## src/rtl/fifo_uart_drain_pkg.sv

```systemverilog
// rtl/fifo_uart_drain_pkg.sv - shared state type and sizing helpers for the FIFO UART drain
package fifo_uart_pkg;

  typedef enum logic [2:0] {
    IDLE,
    SETTLE,
    HIGH,
    START,
    DATA,
    STOP
  } drain_state_t;

  localparam int DEFAULT_DATA_WIDTH     = 4;
  localparam int DEFAULT_CLOCKS_PER_BIT = 16;
  localparam int FRAME_BITS             = 2 * DEFAULT_DATA_WIDTH;
  localparam int BIT_COUNTER_WIDTH      = $clog2(DEFAULT_CLOCKS_PER_BIT);

  function automatic int frame_bits(input int data_width);
    return 2 * data_width;
  endfunction

  // Never let a counter collapse to zero width for the smallest legal divisors.
  function automatic int counter_width(input int terminal_count);
    return (terminal_count > 2) ? $clog2(terminal_count) : 1;
  endfunction

endpackage

```

## src/rtl/fifo_uart_drain_if.sv

```systemverilog
// rtl/fifo_uart_drain_if.sv - FIFO read-port bundle between the FIFO and its UART drain
interface fifo_uart_drain_if #(
  parameter int DATA_WIDTH = 4
);
  logic                  empty;
  logic [DATA_WIDTH-1:0] read_data;
  logic                  read_increment;

  modport master (
    output empty,
    output read_data,
    input  read_increment
  );

  modport slave (
    input  empty,
    input  read_data,
    output read_increment
  );
endinterface

```

## src/rtl/fifo_uart_drain_bit_timer.sv

```systemverilog
// rtl/fifo_uart_drain_bit_timer.sv - UART bit-period counter, restarted on every FSM state entry
module bit_timer
  import fifo_uart_pkg::*;
#(
  parameter int CLOCKS_PER_BIT = DEFAULT_CLOCKS_PER_BIT
) (
  input  logic read_clock,
  input  logic read_reset,
  input  logic clear,
  output logic bit_done
);

  localparam int CW = counter_width(CLOCKS_PER_BIT);
  localparam logic [CW-1:0] LAST = CW'(CLOCKS_PER_BIT - 1);

  logic [CW-1:0] count_q, count_d;

  assign bit_done = (count_q == LAST);

  always_comb begin
    count_d = count_q + 1'b1;
    if (clear || bit_done) begin
      count_d = '0;
    end
  end

  always_ff @(posedge read_clock or posedge read_reset) begin
    if (read_reset) begin
      count_q <= '0;
    end else begin
      count_q <= count_d;
    end
  end

endmodule

```

## src/rtl/fifo_uart_drain.sv

```systemverilog
// rtl/fifo_uart_drain.sv - pops two FIFO words per byte and sends it as an 8N1 frame, LSB first
module fifo_uart_drain
  import fifo_uart_pkg::*;
#(
  parameter int DATA_WIDTH     = DEFAULT_DATA_WIDTH,
  parameter int CLOCKS_PER_BIT = DEFAULT_CLOCKS_PER_BIT
) (
  input  logic                    read_clock,
  input  logic                    read_reset,
  input  logic                    enable,
  fifo_uart_drain_if.slave        fifo,
  output logic                    tx,
  output logic                    busy,
  output logic [7:0]              frame_count
);

  localparam int FRAME_W = frame_bits(DATA_WIDTH);
  localparam int IDX_W   = counter_width(FRAME_W);
  localparam logic [IDX_W-1:0] LAST_IDX = IDX_W'(FRAME_W - 1);

  drain_state_t       state_q, state_d;
  logic [FRAME_W-1:0] data_q, data_d;
  logic [IDX_W-1:0]   idx_q, idx_d;
  logic               tx_q, tx_d;
  logic [7:0]         count_q, count_d;
  logic               bit_done;
  logic               pop;
  logic               timer_clear;

  assign pop = !read_reset && !fifo.empty && ((state_q == IDLE && enable) || state_q == HIGH);

  assign fifo.read_increment = pop;
  assign tx                  = tx_q;
  assign busy                = (state_q != IDLE);
  assign frame_count         = count_q;
  assign timer_clear         = (state_d != state_q);

  bit_timer #(
    .CLOCKS_PER_BIT(CLOCKS_PER_BIT)
  ) u_bit_timer (
    .read_clock(read_clock),
    .read_reset(read_reset),
    .clear     (timer_clear),
    .bit_done  (bit_done)
  );

  always_comb begin
    state_d = state_q;
    data_d  = data_q;
    idx_d   = idx_q;
    tx_d    = tx_q;
    count_d = count_q;
    case (state_q)
      IDLE: begin
        if (pop) begin
          data_d[DATA_WIDTH-1:0] = fifo.read_data;
          state_d                = SETTLE;
        end
      end
      // One dead cycle so the FIFO can refresh empty after the low-word pop.
      SETTLE: state_d = HIGH;
      HIGH: begin
        if (pop) begin
          data_d[FRAME_W-1:DATA_WIDTH] = fifo.read_data;
          state_d                      = START;
          tx_d                         = 1'b0;
        end
      end
      START: begin
        if (bit_done) begin
          state_d = DATA;
          idx_d   = '0;
          tx_d    = data_q[0];
        end
      end
      DATA: begin
        if (bit_done) begin
          if (idx_q == LAST_IDX) begin
            state_d = STOP;
            tx_d    = 1'b1;
          end else begin
            idx_d = idx_q + 1'b1;
            tx_d  = data_q[idx_q + 1'b1];
          end
        end
      end
      STOP: begin
        if (bit_done) begin
          state_d = IDLE;
          count_d = count_q + 8'd1;
        end
      end
      default: begin
        state_d = IDLE;
        tx_d    = 1'b1;
      end
    endcase
  end

  always_ff @(posedge read_clock or posedge read_reset) begin
    if (read_reset) begin
      state_q <= IDLE;
      data_q  <= '0;
      idx_q   <= '0;
      tx_q    <= 1'b1;
      count_q <= '0;
    end else begin
      state_q <= state_d;
      data_q  <= data_d;
      idx_q   <= idx_d;
      tx_q    <= tx_d;
      count_q <= count_d;
    end
  end

endmodule

```

## src/flat_wrapper.sv

```systemverilog
// flat-port wrapper written by rule: the top's interface ports become plain ports
module fifo_uart_drain_flat import fifo_uart_pkg::*;
#(
  parameter int DATA_WIDTH     = DEFAULT_DATA_WIDTH,
  parameter int CLOCKS_PER_BIT = DEFAULT_CLOCKS_PER_BIT
)
  (read_clock, read_reset, enable, tx, busy, frame_count, fifo_empty, fifo_read_data, fifo_read_increment);
  fifo_uart_drain_if #(.DATA_WIDTH(DATA_WIDTH)) fifo_i ();
  input  logic read_clock;
  input  logic read_reset;
  input  logic enable;
  output logic tx;
  output logic busy;
  output logic [7:0] frame_count;
  input wire logic [$bits(fifo_i.empty)-1:0] fifo_empty;
  input wire logic [$bits(fifo_i.read_data)-1:0] fifo_read_data;
  output wire logic [$bits(fifo_i.read_increment)-1:0] fifo_read_increment;
  assign fifo_i.empty = fifo_empty;
  assign fifo_i.read_data = fifo_read_data;
  assign fifo_read_increment = fifo_i.read_increment;
  fifo_uart_drain #(.DATA_WIDTH(DATA_WIDTH), .CLOCKS_PER_BIT(CLOCKS_PER_BIT)) u_core (.read_clock(read_clock), .read_reset(read_reset), .enable(enable), .fifo(fifo_i), .tx(tx), .busy(busy), .frame_count(frame_count));
endmodule
```

## config.mk

```make
export PLATFORM = asap7
export DESIGN_NAME = fifo_uart_drain_flat
export DESIGN_NICKNAME = d
export VERILOG_FILES = /design/src/rtl/fifo_uart_drain_pkg.sv /design/src/rtl/fifo_uart_drain_if.sv /design/src/rtl/fifo_uart_drain_bit_timer.sv /design/src/rtl/fifo_uart_drain.sv /design/src/flat_wrapper.sv
export SDC_FILE = /design/constraint.sdc
export NUM_CORES = 1
export LEC_CHECK = 0
export BUFFER_PORTS_ARGS = -buffer_cell BUFx2_ASAP7_75t_R
export CAP_MARGIN = 15
export CORE_MARGIN = 0.75
export CORE_UTILIZATION = 62
export CORNER = BC
export DETAILED_ROUTE_END_ITERATION = 12
export GPL_TIMING_DRIVEN = 0
export HOLD_SLACK_MARGIN = 15.0
export MAX_ROUTING_LAYER = M5
export PLACE_DENSITY = 0.85
export SETUP_SLACK_MARGIN = 30.0
export SYNTH_ARGS = -nofsm -noshare
export SYNTH_HDL_FRONTEND = slang
export SYNTH_SLANG_ARGS = --single-unit
export TNS_END_PERCENT = 5
```

## constraint.sdc

```tcl
# times in ps, capacitances in fF
create_clock -name read_clock -period 490 [get_ports read_clock]
set_input_delay 49 -clock read_clock [delete_from_list [all_inputs] [get_ports read_clock]]
set_output_delay 49 -clock read_clock [all_outputs]
set_load 0.5 [all_outputs]
```

Yosys cells after proc, flatten, opt, wreduce, memory -nomap -nowiden
Index checks and enable logic that the tools add are counted.

word-level totals
  register bits after elaboration = 27
  output and inout port bits = 11
  input port bits = 8
  word-level logic and storage cells = 59

operators by class
  magnitude comparators = 1
  add/subtract/negate cells = 3
  bitwise operators = 1
  reductions and logical operators = 16
  equality and inequality tests = 12
  mux-type cells = 19

operators with widths
  operator               number
  $mux W3                9
  $pmux W3 S6            1
  $eq A3 B3 Y1 const B   3
  $add A8 B1 Y8 const B  1
  $ne A2 B2 Y1 const B   4
  $reduce_and A4 Y1      2
  $eq A3 B2 Y1 const B   2
  $pmux W3 S2            1
  $reduce_and A2 Y1      3
  $mux W1                5
  $add A4 B1 Y4 const B  1
  $eq A4 B4 Y1 const B   1
  $lt A3 B4 Y1 const B   1
  $mux W4                1
  $pmux W1 S4            1
  $add A3 B1 Y3 const B  1
  $bmux W1 S3            1
  $eq A3 B1 Y1 const B   1
  $logic_and A1 B1 Y1    3
  $logic_not A3 Y1       1
  $ne A3 B3 Y1           1
  $reduce_bool A3 Y1     1
  $reduce_or A3 Y1       1
  $logic_not A1 Y1       2
  3 further kinds        4

Depth between registers and ports, before layout
  word-level depth = 9
  depth in mapped cells = 7
  depth with buffers taken out = 5

By module
From an unflattened synthesis, not the netlist that was laid out.

unflattened totals
  cells, all modules = 150
  area, all modules = 21.943 sq um

by module, submodules not included
  module           cells an instance  area each (sq um)  instances  seq. area each (sq um)
  fifo_uart_drain  131                18.837             1          8.719
  bit_timer        19                 3.106              1          1.516

Least setup slack after synthesis
No wires, ideal clock.

  path kind = reg-to-reg
  start point = reg u_core.state_q[0]
  end point = reg u_core.count_q[7] (netlist: u_core.frame_count[7])
  slack = 256.1 ps
  period minus slack after synthesis = 233.9 ps
  required time = 474.8 ps
  setup time = 15.2 ps
  path buffers = 1
  arrival time = 218.8 ps
  cell stages (with the launch flop) = 7
  cells stage by stage = DFFASRHQNx1 -> OR5x1 -> BUFx3 -> OR5x1 -> OR3x2 -> OR4x2 -> XNOR2x1

on the way
  cells in the longest elaborated chain, start to end = 2

RTL lines
  element                             line                    text
  from (decl)                         fifo_uart_drain.sv:21   drain_state_t state_q, state_d;
  from (signal assigned)              fifo_uart_drain.sv:108  state_q <= state_d;
  $eq A3 B3 Y1                        fifo_uart_drain.sv:53   case (state_q)
  $reduce_and A2 Y1 (no source line)  -
  to (signal assigned)                fifo_uart_drain.sv:112  count_q <= count_d;
  to (decl)                           fifo_uart_drain.sv:25   logic [7:0] count_q, count_d;

Every way passes these cells.
A chain may end at the register's enable or synchronous reset.

Worst setup path after layout
Same ends and word-level chain as after synthesis.

==> impl_metrics.tcl <==
set metrics [dict create \
    fin_skew_ps 3.283 \
    worstHoldStart "fifo_read_data[2]" \
    fin_nets 207 \
    root_buffer "BUFx2" \
    synth.distinct_cells 28 \
    drc 0 \
    n_fill_cell 163 \
    critPathCaptureType "flip-flop" \
    rsz0062_at_grt "false" \
    synthCells 150 \
    setup_violations 0 \
    drive_above_1_share_pct 33.33 \
    synth_seq_cells 27 \
    ant_nets 0 \
    grtUsageTotal_pct 10.40 \
    post_drt_via_cell_ratio 5.929 \
    crit_type "flip-flop to flip-flop" \
    htreeDepth 1 \
    swShare_pct 33.98 \
    cts_tree "done" \
    clock_sinks 27 \
    drtPass1Iterations 2 \
    routed_wl_um 326 \
    grt_pass1_vias 1354 \
    hp-class "primary input to flip-flop" \
    switching_power_w 0.00008947 \
    cp_max_fo 8 \
    die_w_um 7.363 \
    cts_resized 0 \
    overflow 0 \
    start_kind "flip-flop" \
    cts_buffers 3 \
    hpwl_um 252.1 \
    tns_ps 0 \
    yosysSeqAreaShare_pct 48.02 \
    seqPwrFrac_pct 47.3 \
    p_int_w 0.0001738 \
    power_frac_clock_pct 13.4 \
    cts_buffer_depth 2 \
    grt_max_degree 28 \
    pwr-share-comb_pct 39.4 \
    design_area_um2 25.28 \
    coreArea_um2 33.07 \
    status "finished, final reports clean" \
    power.density_mw_per_mm2 10410 \
    netlist_area_um2 21.32 \
    r2r_start "u_core.state_q[0]" \
    cap_violations 0 \
    start_util_pct 64.46 \
    final_hold_viol_count 0 \
    period_needed_ps 253.3 \
    numPortBuffers 18 \
    cp_data_required_time_ps 514 \
    place_area_um2 24.99 \
    cp-startpoint "u_core.state_q[0]" \
    num_rows 21 \
    power.leakage_nw 12.95 \
    area_growth_syn_to_layout_pct 18.60 \
    grt_pass1_wl_um 542 \
    avgRoutedWirePerCell_um 1.358 \
    die-area_um2 54.21 \
    drt_iter0_markers 17 \
    yosysWarnings 1 \
    clk_pin_slew_ps 32 \
    timing.slew.headroom_pct 49.59 \
    postCtsSetupBuffers 0 \
    antenna-diode-count 0 \
    fmax_mhz 3947 \
    ctsHoldBuffers 0 \
    place.gp.congestion 0.5534 \
    arrival_ps 278 \
    io_pins 19 \
    vias 1423 \
    min_period_over_period_pct 51.70 \
    slew_viol_final 0 \
    ir_drop_uv 6724 \
    syn_avg_cell_area_um2 0.1421 \
    tightestPinTransition_ps 161.3 \
    clock_latency_ps 37 \
    dieHeight_um 7.363 \
]
-- routing by layer --
metal	global-route usage, %	up-vias	wire [um]
M2	17.92	783	127
M4	1.460	14	20
M5	2.555	0	9
M7	-	-	0
M6	-	0	0
M1	-	559	-
M3	16.91	67	169
-- cell families (layout without fill, tap and decap cells) --
logic type      Yosys count  count (layout)  share of synthesized area, %
other cells               1              27                        0.2052
flops                    27              27                         48.02
compound gates           33              33                         17.24
buf+inv                  32              54                         7.729
xor+xnor                  7               7                         5.404
simple gates             50              50                         21.41
-- power by group through the flow --
stage / Sequential (W) / Clock, W / Combinational (W)
2_1_floorplan: 0.000124 / 0 / 0.0000924
3_3_place_gp: 0.000126 / 0 / 0.000101
3_5_place_dp: 0.000127 / 0 / 0.000103
4_1_cts: 0.000125 / 0.0000352 / 0.000103
5_1_grt: 0.000126 / 0.0000378 / 0.000108
6_report: 0.000124 / 0.0000352 / 0.000104
-- metrics by stage --
step	hold WS (ps)	std cells	worst slack (ps)	total power, W	utilization, %
2_1_floorplan	40.88	176	256.1	0.0002160	-
3_3_place_gp	41.97	236	245.5	0.0002277	75.57
3_5_place_dp	41.90	236	243.5	0.0002299	75.57
4_1_cts	24.02	240	236.9	0.0002631	76.46
5_1_grt	22.00	240	228.9	0.0002717	76.46
6_report	23.76	240	236.7	0.0002633	76.46
-- synth_stat cells --
cell	instances	area share [%]
AND4x1	2	0.96
XNOR2x1	2	1.6
NOR2x1	2	0.82
OR3x2	2	0.96
TIEHIx1	1	0.21
AO21x1	7	2.9
OR5x1	2	1.1
OR4x2	1	0.55
OA33x2	1	0.68
AOI211x1	2	1.6
AND3x1	4	1.6
OAI22x1	1	0.68
OR3x1	12	4.9
OA21x2	10	4.8
DFFASRHQNx1	27	48
XNOR2x2	4	3.0
BUFx2	7	2.4
OAI21x1	5	2.7
AOI21x1	2	1.1
AND2x2	9	3.7
BUFx3	1	0.41
AO32x1	1	0.55
OA211x2	4	2.2
XOR2x2	1	0.75
NAND2x1	12	4.9
OR3x4	1	0.62
INVx1	24	4.9
OR2x2	3	1.2
-- final cells by class --
type | count | area, um2 | share of cell area [%]
multi-input cells | 90 | 9.390 | 37.14
flip-flops and latches | 27 | 10.24 | 40.48
plain buffers | 8 | 0.5978 | 2.364
clock buffers | 4 | 0.2916 | 1.153
inverters | 24 | 1.050 | 4.152
well taps | 42 | 1.225 | 4.844
repair buffers | 18 | 1.312 | 5.190
tie cells | 27 | 1.181 | 4.671
-- placed cells by master (no fill, tap or decap), types with 5 or more instances in the layout --
master,count
OR3x1,12
AND2x2,9
INVx1,24
DFFASRHQNx1,27
BUFx2,29
NAND2x1,12
AO21x1,7
OA21x2,10
TIEHIx1,27
OAI21x1,5
-- worst max-delay path, cell delays in order, from the launching register on --
cell,delay [ps]
DFFASRHQNx1,64
OR5x1,37
BUFx3,20
OR5x1,42
OR3x2,33
OR4x2,34
XNOR2x1,9
-- path summary, 6_finish.rpt --
check / to / slack [ps] / cells after the start
worst max-delay path: u_core.frame_count[7] / 237 / 6
worst min-delay path: u_core.data_q[6] / 24 / 2
worst max register to register: u_core.frame_count[7] / 237 / 6
worst min register to register: u_core.frame_count[7] / 42 / 2
max in group asynchronous: u_core.tx / 387 / 2
min in group asynchronous: u_core.state_q[0] / 48 / 2
-- registers in the layout, summed over array words and instances (netlist names) --
signal                      cells
u_core.data_q                   8
u_core.u_bit_timer.count_q      4
u_core.frame_count              8
u_core.tx                       1
u_core.idx_q                    3
u_core.state_q                  3
No activity file was read; power rests on OpenSTA's default activity.
